File: config.mk
export PLATFORM = asap7
export DESIGN_NAME = alu_nbit_seq
export DESIGN_NICKNAME = d
export VERILOG_FILES = /design/src/rtl/alu_pkg.sv /design/src/rtl/alu_adder_n.sv /design/src/rtl/alu_nbit_seq.sv
export SDC_FILE = /design/constraint.sdc
export NUM_CORES = 1
export LEC_CHECK = 0
export BUFFER_PORTS_ARGS = -buffer_cell BUFx2_ASAP7_75t_R
export CAP_MARGIN = 25
export CORE_MARGIN = 1.2
export CORE_UTILIZATION = 44
export CORNER = TC
export CTS_BUF_LIST = BUFx2_ASAP7_75t_R
export DETAILED_ROUTE_END_ITERATION = 8
export SKIP_LAST_GASP = 1
export SYNTH_ARGS = -nofsm -noshare
export SYNTH_HDL_FRONTEND = slang
export SYNTH_HIERARCHICAL = 1
export SYNTH_MINIMUM_KEEP_SIZE = 0
export SYNTH_SLANG_ARGS = --single-unit
File: constraint.sdc
# times in ps, capacitances in fF
create_clock -name clk -period 908 [get_ports clk]
set_input_delay 181.6 -clock clk [delete_from_list [all_inputs] [get_ports clk]]
set_output_delay 181.6 -clock clk [all_outputs]
set_load 1 [all_outputs]
File: src/rtl/alu_pkg.sv
// Shared encodings for the sequential N-bit ALU: opcode values and controller states.
package alu_pkg;

  localparam logic [2:0] OP_ADD  = 3'b000;
  localparam logic [2:0] OP_SUB  = 3'b001;
  localparam logic [2:0] OP_AND  = 3'b010;
  localparam logic [2:0] OP_OR   = 3'b011;
  localparam logic [2:0] OP_XOR  = 3'b100;
  localparam logic [2:0] OP_SLT  = 3'b101;
  localparam logic [2:0] OP_MUL  = 3'b110;
  localparam logic [2:0] OP_RSVD = 3'b111;

  typedef enum logic [1:0] {
    S_IDLE = 2'd0,
    S_MUL  = 2'd1,
    S_DONE = 2'd2
  } state_e;

  function automatic logic isAddSub(input logic [2:0] opCode);
    return (opCode == OP_ADD) || (opCode == OP_SUB);
  endfunction

endpackage

File: src/rtl/alu_adder_n.sv
// WIDTH-bit ripple-carry adder shared by ADD, SUB and the multiply partial sums.
module alu_adder_n #(
  parameter int WIDTH = 8
) (
  input  logic [WIDTH-1:0] x,
  input  logic [WIDTH-1:0] y,
  input  logic             cin,
  output logic [WIDTH-1:0] sum,
  output logic             cout
);

  logic [WIDTH:0] carryChain;

  assign carryChain[0] = cin;

  for (genvar i = 0; i < WIDTH; i++) begin : g_bit
    assign sum[i]          = x[i] ^ y[i] ^ carryChain[i];
    assign carryChain[i+1] = (x[i] & y[i]) | (carryChain[i] & (x[i] ^ y[i]));
  end

  assign cout = carryChain[WIDTH];

endmodule

File: src/rtl/alu_nbit_seq.sv
// Handshaked N-bit ALU: single-cycle logic/arith ops, iterative shift-add multiply,
// result and flags held in DONE until the consumer takes them.
module alu_nbit_seq
  import alu_pkg::*;
#(
  parameter int WIDTH = 8
) (
  input  logic             clk,
  input  logic             rst,
  input  logic             in_valid,
  output logic             in_ready,
  input  logic [WIDTH-1:0] a,
  input  logic [WIDTH-1:0] b,
  input  logic [2:0]       op,
  output logic             out_valid,
  input  logic             out_ready,
  output logic [WIDTH-1:0] result,
  output logic             carry,
  output logic             zero,
  output logic             overflow
);

  localparam int CW = $clog2(WIDTH);

  state_e             state_q, state_d;
  logic [WIDTH-1:0]   mcand_q, mcand_d;
  logic [2*WIDTH-1:0] acc_q, acc_d;
  logic [CW-1:0]      count_q, count_d;
  logic [WIDTH-1:0]   result_q, result_d;
  logic               carry_q, carry_d;
  logic               zero_q, zero_d;
  logic               ovf_q, ovf_d;

  logic [WIDTH-1:0]   addX, addY, addSum;
  logic               addCin, addCout;
  logic [2*WIDTH-1:0] mulStep;
  logic               lastBit;
  logic [WIDTH-1:0]   opResult;
  logic               opCarry, opOvf, sltBit;

  // In MUL the adder accumulates the multiplicand into the high half; otherwise it serves ADD/SUB.
  always_comb begin
    addX   = a;
    addY   = b;
    addCin = 1'b0;
    if (state_q == S_MUL) begin
      addX = acc_q[2*WIDTH-1:WIDTH];
      addY = acc_q[0] ? mcand_q : '0;
    end else if (op == OP_SUB) begin
      addY   = ~b;
      addCin = 1'b1;
    end
  end

  alu_adder_n #(.WIDTH(WIDTH)) u_adder (
    .x    (addX),
    .y    (addY),
    .cin  (addCin),
    .sum  (addSum),
    .cout (addCout)
  );

  assign mulStep = {addCout, addSum, acc_q[WIDTH-1:1]};
  assign lastBit = (count_q == CW'(WIDTH - 1));
  assign sltBit  = $signed(a) < $signed(b);

  always_comb begin
    opResult = '0;
    opCarry  = 1'b0;
    opOvf    = 1'b0;
    case (op)
      OP_ADD, OP_SUB: begin
        opResult = addSum;
        opCarry  = addCout;
        opOvf    = (a[WIDTH-1] == addY[WIDTH-1]) && (addSum[WIDTH-1] != a[WIDTH-1]);
      end
      OP_AND:  opResult = a & b;
      OP_OR:   opResult = a | b;
      OP_XOR:  opResult = a ^ b;
      OP_SLT:  opResult = {{(WIDTH-1){1'b0}}, sltBit};
      default: opResult = '0;
    endcase
  end

  always_ff @(posedge clk) begin
    if (rst) begin
      state_q <= S_IDLE;
    end else begin
      state_q <= state_d;
    end
  end

  always_comb begin
    state_d = state_q;
    case (state_q)
      S_IDLE: if (in_valid) state_d = (op == OP_MUL) ? S_MUL : S_DONE;
      S_MUL:  if (lastBit) state_d = S_DONE;
      S_DONE: if (out_ready) state_d = S_IDLE;
      default: state_d = S_IDLE;
    endcase
  end

  always_comb begin
    in_ready  = (state_q == S_IDLE);
    out_valid = (state_q == S_DONE);
  end

  // Non-MUL results are registered on the accepting edge; MUL results on its final iteration.
  always_comb begin
    mcand_d  = mcand_q;
    acc_d    = acc_q;
    count_d  = count_q;
    result_d = result_q;
    carry_d  = carry_q;
    zero_d   = zero_q;
    ovf_d    = ovf_q;
    case (state_q)
      S_IDLE: begin
        if (in_valid) begin
          mcand_d = a;
          count_d = '0;
          if (op == OP_MUL) begin
            acc_d = {{WIDTH{1'b0}}, b};
          end else begin
            result_d = opResult;
            carry_d  = opCarry;
            zero_d   = (opResult == '0);
            ovf_d    = opOvf;
          end
        end
      end
      S_MUL: begin
        acc_d   = mulStep;
        count_d = count_q + CW'(1);
        if (lastBit) begin
          result_d = mulStep[WIDTH-1:0];
          carry_d  = |mulStep[2*WIDTH-1:WIDTH];
          zero_d   = (mulStep[WIDTH-1:0] == '0);
          ovf_d    = 1'b0;
        end
      end
      default: begin
      end
    endcase
  end

  always_ff @(posedge clk) begin
    if (rst) begin
      mcand_q  <= '0;
      acc_q    <= '0;
      count_q  <= '0;
      result_q <= '0;
      carry_q  <= 1'b0;
      zero_q   <= 1'b0;
      ovf_q    <= 1'b0;
    end else begin
      mcand_q  <= mcand_d;
      acc_q    <= acc_d;
      count_q  <= count_d;
      result_q <= result_d;
      carry_q  <= carry_d;
      zero_q   <= zero_d;
      ovf_q    <= ovf_d;
    end
  end

  assign result   = result_q;
  assign carry    = carry_q;
  assign zero     = zero_q;
  assign overflow = ovf_q;

endmodule

Yosys cells after proc, flatten, opt, wreduce, memory -nomap -nowiden
Cells that the tools add are included.
Word-level totals
  register bits: 40
  input port bits: 23
  output and inout port bits: 13
  word-level logic and storage cells: 118
Operators by class
  $add $sub $neg: 1
  $lt $le $gt $ge: 1
  eq/ne operators: 16
  multiplexer cells: 35
  bitwise operators: 44
  reductions and logical operators: 13
Operators by type and width (number)
  2-to-1 mux 8 bit: 7
  case mux 8 bit (5 select lines): 1
  2-to-1 mux 16 bit: 2
  case mux 16 bit (2 select lines): 1
  bitwise AND 1 bit: 16
  logical NOT 8 bit: 2
  case mux 8 bit (2 select lines): 1
  XOR 1 bit: 16
  2-to-1 mux 1 bit: 13
  equality test 3 bit (second input constant): 4
  bitwise AND 8 bit: 1
  less-than comparator 8 bit: 1
  2-to-1 mux 2 bit: 4
  inverter 8 bit: 1
  OR 1 bit: 8
  OR 8 bit: 1
  OR reduction 8 bit: 1
  XOR 8 bit: 1
  equality test 3 x 2 -> 1 bit (second input constant): 2
  != test 2 bit (second input constant): 3
  case mux 1 bit (2 select lines): 3
  case mux 2 bit (3 select lines): 1
  case mux 3 bit (2 select lines): 1
  AND reduction 3 bit: 2
  other kinds (15): 17

Longest topological paths before layout
  depth in word-level cells: 25
  depth in mapped cells: 25
  gate-level depth less buffers: 24

By module
The synthesis kept the hierarchy.
Modules (own cells, without submodules)
  alu_nbit_seq: instances 1, cells each 331, area an instance 40.430 µm², sequential area each 11.664 µm²
  alu_adder_n: instances 1, cells each 24, area an instance 2.799 µm², sequential area each 0.000 µm²

Least setup slack after synthesis
OpenSTA, ideal clock, no wires.
  path type: input port to flip-flop
  from: input port op[1]
  to: register result_q[7], in the netlist result[7]
  library setup time: 20.3 ps
  arrival time: 758.7 ps
  required time: 887.7 ps
  setup slack: 129.0 ps
  stages on the path: 25
  buffers on the path: 1
  path through: BUFx6f -> OR2x2 -> AO211x2 -> NOR2x1 -> AO221x1 -> FAx1 -> INVx3 -> FAx1 -> INVx3 -> FAx1 -> INVx3 -> FAx1 -> INVx3 -> FAx1 -> INVx3 -> FAx1 -> INVx3 -> FAx1 -> INVx3 -> FAx1 -> INVx3 -> NOR2x1 -> OA33x2 -> OA211x2 -> AOI211x1
Between the ends
  word-level cells in the longest chain between the ends: 23
  elaborated cells between the ends (all ways): 50
  those cells by class: eq/ne: 7; mux: 9; bitwise: 31; reduce/logical: 3
RTL lines
  start, declared: line alu_nbit_seq.sv:14  | input logic [2:0] op,
  equality test 3 x 1 -> 1 bit *: line alu_nbit_seq.sv:49  | end else if (op == OP_SUB) begin
  2-to-1 mux 8 bit *: line alu_nbit_seq.sv:49
  2-to-1 mux 8 bit *: line alu_nbit_seq.sv:46  | if (state_q == S_MUL) begin
  net addY[0]: line alu_nbit_seq.sv:34  | logic [WIDTH-1:0] addX, addY, addSum;
  XOR 1 bit: line alu_adder_n.sv:18  | assign carryChain[i+1] = (x[i] & y[i]) | (carryChain[i] & (x[i] ^ y[i]));
  bitwise AND 1 bit: line alu_adder_n.sv:18
  OR 1 bit *: line alu_adder_n.sv:18
  bitwise AND 1 bit *: line alu_adder_n.sv:18
  [9 not listed]
  bitwise AND 1 bit *: line alu_adder_n.sv:18
  OR 1 bit *: line alu_adder_n.sv:18
  XOR 1 bit *: line alu_adder_n.sv:17  | assign sum[i] = x[i] ^ y[i] ^ carryChain[i];
  net addSum[7]: line alu_nbit_seq.sv:34
  case mux 8 bit (5 select lines) *: line alu_nbit_seq.sv:71  | case (op)
  2-to-1 mux 8 bit *: line alu_nbit_seq.sv:122  | if (op == OP_MUL) begin
  2-to-1 mux 8 bit *: line alu_nbit_seq.sv:119  | if (in_valid) begin
  case mux 8 bit (2 select lines) *: line alu_nbit_seq.sv:117  | case (state_q)
  end signal, assigned: line alu_nbit_seq.sv:160  | result_q <= result_d;
  end, declared: line alu_nbit_seq.sv:29  | logic [WIDTH-1:0] result_q, result_d;
Mark *: on every way through the listed nets, which the timed path passes. The rest lies on a longest branch. The select of a mux whose other input is x is not followed.
A chain may end at the register's enable or synchronous reset.

Worst setup path in the final report
  from: register state_q[0]
  to: register result_q[7], in the netlist result[7]
Between the ends
  word-level cells in the longest chain between the ends: 22
  elaborated cells between the ends (all ways): 46
  those cells by class: eq/ne: 4; mux: 8; bitwise: 31; reduce/logical: 3
RTL lines
  start, declared: line alu_nbit_seq.sv:25  | state_e state_q, state_d;
  start signal, assigned: line alu_nbit_seq.sv:89  | state_q <= state_d;
  equality test 2 x 1 -> 1 bit *: line alu_nbit_seq.sv:46
  2-to-1 mux 8 bit *: line alu_nbit_seq.sv:46
  net addY[0]: line alu_nbit_seq.sv:34
  XOR 1 bit: line alu_adder_n.sv:18
  bitwise AND 1 bit: line alu_adder_n.sv:18
  OR 1 bit *: line alu_adder_n.sv:18
  bitwise AND 1 bit *: line alu_adder_n.sv:18
  OR 1 bit *: line alu_adder_n.sv:18
  [8 not listed]
  bitwise AND 1 bit *: line alu_adder_n.sv:18
  OR 1 bit *: line alu_adder_n.sv:18
  XOR 1 bit *: line alu_adder_n.sv:17
  net addSum[7]: line alu_nbit_seq.sv:34
  case mux 8 bit (5 select lines) *: line alu_nbit_seq.sv:71
  2-to-1 mux 8 bit *: line alu_nbit_seq.sv:122
  2-to-1 mux 8 bit *: line alu_nbit_seq.sv:119
  case mux 8 bit (2 select lines) *: line alu_nbit_seq.sv:117
Marks and branches as above.

==> metrics.md <==
| Metric | Value |
|---|---|
| Routed wire length | `about 1000 µm` |
| Iter 0 DRT Violations | `93` |
| Worst reg2reg path startpoint | `state_q[0]$_SDFFE_PP0P_` |
| Resized cells post-CTS | `0` |
| Die extent in y | `between 10 and 15 µm` |
| Critical path cell sequence | `INVx2 -> NAND2x1 -> NOR2x1 -> AO221x1 -> FAx1 -> INVx3 -> FAx1 -> INVx3 -> FAx1 -> INVx3 -> FAx1 -> INVx3 -> FAx1 -> INVx3 -> FAx1 -> INVx3 -> FAx1 -> INVx3 -> FAx1 -> INVx3 -> NOR2x1 -> OA33x2 -> OA211x2 -> AOI211x1` |
| Die W | `~12 µm` |
| Post-route minimum period | `799 ps` |
| CP startpoint kind | `flop` |
| WP data arrival | `~840 ps` |
| R2R Setup Slk | `between 100 and 150 ps` |
| Synthesized instance count | `between 300 and 400` |
| Port Buffer Count | `35` |
| Hold WC Path Type | `reg2reg` |
| Synth top cells by count | `INVx1, DFFHQNx1, AO21x1` |
| Synthesized flop and latch total | `40` |
| Hold Vio Cnt, Final | `0` |
| Leading area contributor after synthesis | `DFFHQNx1` |
| Largest fanout on the critical path | `15` |
| Vias | `3330` |
| Area growth syn-to-layout | `8.87%` |
| CTS Hold Bufs | `0` |
| R2R depth | `24` |
| Final setup vio count | `0` |
| DR pass1 iterations | `4` |
| Slew HR | `0.450` |
| # DRC | `0` |
| Setup bufs post-CTS | `0` |
| GR Util All Layers | `0.0813` |
| Post-route setup TNS | `0 ps` |
| Main synth FF type | `DFFHQNx1` |
| Synthesis warning total | `33` |
| CTS H-tree lvls | `2` |
| Crit share post-route | `0.880` |
| # rows | `36` |
| Ranking of synthesized cells by area | `DFFHQNx1, OA211x2, AO21x1, AOI211x1, INVx1` |
| DR vias/cell | `approximately 7.4` |
| Crit path required time | `951 ps` |
| Critical path's top delay family | `adder cells` |
| Initial Util | `0.453` |
| Setup CP Type | `reg2reg` |
| Least-Margin Pin Slew | `roughly 180 ps` |
| Clock skew | `approximately 5.3 ps` |
| Fmax | `1.25 GHz` |
| Synth Net Count | `386` |
| Io pins | `36` |
| Root Buffer | `BUFx2` |
| Final hold slack | `roughly 57 ps` |
| Slowest Stage Delay on Critical Path | `111 ps` |
| Clock Pin Slew Worst Setup and Hold Paths | `about 46 ps` |
| Most common cell in the netlist | `INVx1` |
| Leak | `35.8 nW` |
| Synth top area share | `0.270` |
| Global placement routability congestion | `0.631` |
| FF-to-FF End | `result[7]$_SDFFE_PP0P_` |
| Vias in the first global route | `between 2000 and 3000` |
| Ant. Diodes | `0` |
| Core area | `95.5 µm²` |
| Register area share after synthesis | `0.270` |
| Max-slew violations | `0` |
| Pwr Density | `3610 nW/µm²` |
| Synthesized area | `43.2 µm²` |
| Worst path depth | `24` |
| Worst-Skew Late Latency | `~59 ps` |
| WP buf/inv | `9` |
| Synth cell types | `37` |
| CP Capture Type | `flop` |
| CTS buffer count | `5` |
| Share of cells above drive strength 1 | `0.378` |
| Outcome | `finished clean` |
| Clock buffer depth | `2` |
| Max-cap violations | `0` |
| CP Launch Point | `state_q[0]$_SDFFE_PP0P_` |
| CTS tree | `built` |
| Critical-path top delay cell | `DFFHQNx1` |
| Gr ovfl total | `0` |
| Antenna Nets Post-Route | `0` |
| Unrepaired setup endpoints after global routing | `false` |
| Max IR drop VDD | `about 970 µV` |
| Critical Path End | `result[7]$_SDFFE_PP0P_` |
| Die area | `about 150 µm²` |
| Routed len/inst | `2.22 µm` |
| DP HPWL | `762 µm` |
| Largest net degree at the start of global routing | `29` |
| Post-layout util | `0.493` |
| Syn_area_per_cell | `around 0.12 µm²` |
| Num Clock Sinks | `40` |
| Layout Nets | `~410` |
| First-pass GRT wire length | `1560 µm` |
| Post-synthesis async set-or-reset flop share | `0` |
## layout by cell type (no fill, tap or decap), drive strengths merged
cell type  count
INV           71
BUF           44
DFFHQN        40
AO21          33
OA211         30
NOR2          24
AOI211        15
AND3          13
OA21          12
OR3           12
MAJ           11
AOI22          9
FA             8
AND2           8
NAND2          7
AO22           6
AOI21          6
AO221          4
XNOR2          4
OA33           4
XOR2           4
AND4           3
OR2            2
AO211          2
OR4            2
OAI21          2
AND5           2
OR5            1
OAI22          1
AO32           1
## final cells by class
cell class / count / area, µm²
clock buffer: 5 / 0.365
clock inverter: 3 / 0.277
fill: 544 / 48.5
inverter: 68 / 3.53
multi-input combinational: 226 / 26.2
sequential: 40 / 11.7
tap: 72 / 2.10
timing repair buffer: 39 / 2.90
## sequential cells by signal (all words and copies together) (netlist names)
name / cells
overflow: 1
mcand_q: 8
zero: 1
carry: 1
count_q: 3
result: 8
acc_q: 16
state_q: 2
## through the flow
step / cell area (µm²) / setup WS [ps] / power (mW) / instances
after CTS: 47.1 / 115 / 0.170 / 453
final: 47.1 / 109 / 0.170 / 453
after detailed placement: 46.4 / 86.3 / 0.144 / 445
after global placement: 46.4 / 95.3 / 0.144 / 445
after floorplan: 43.2 / 129 / 0.132 / 355
after global routing: 47.1 / 82.2 / 0.176 / 453
## worst reg2reg max path, stage delays in order (launching register included)
cell	delay [ps]
DFFHQNx1	111
INVx2	21
NAND2x1	65
NOR2x1	50
AO221x1	45
FAx1	33
INVx3	13
FAx1	31
INVx3	12
FAx1	31
INVx3	12
FAx1	30
INVx3	12
FAx1	31
INVx3	12
FAx1	30
INVx3	12
FAx1	30
INVx3	12
FAx1	64
INVx3	26
NOR2x1	14
OA33x2	40
OA211x2	33
AOI211x1	15
## per-layer routing
layer	global-route usage	up-vias	wire, µm
M5	0.0166	0	24
M6	0	0	0
M4	0.0205	28	94
M7	0	-	0
M2	0.198	1786	412
M3	0.160	241	475
M1	-	1275	-
## where the power goes
group | switching (mW) | leakage, nW | internal (mW)
sequential | 0.00402 | 8.94 | 0.0616
clock | 0.0210 | 0.674 | 0.00748
combinational | 0.0435 | 26.2 | 0.0324
## cells by family after synthesis
group / Yosys count / share of synthesized area
compound gates: 125 / 0.351
buf+inv: 89 / 0.123
simple gates: 74 / 0.155
flops: 40 / 0.270
fa+ha+maj: 19 / 0.0712
xor+xnor: 8 / 0.0297
## how the worst min path moves through the flow
stage / from / to / slack (ps) / cells after the start
finish: result[3]$_SDFFE_PP0P_ / result[3]$_SDFFE_PP0P_ / 57 / 1
detailed placement: result[3]$_SDFFE_PP0P_ / result[3]$_SDFFE_PP0P_ / 58 / 1
CTS: result[3]$_SDFFE_PP0P_ / result[3]$_SDFFE_PP0P_ / 58 / 1
global placement: result[3]$_SDFFE_PP0P_ / result[3]$_SDFFE_PP0P_ / 58 / 1
global route: result[1]$_SDFFE_PP0P_ / result[1]$_SDFFE_PP0P_ / 61 / 1
floorplan: result[1]$_SDFFE_PP0P_ / result[1]$_SDFFE_PP0P_ / 56 / 1
(Power assumes the default switching activity.)
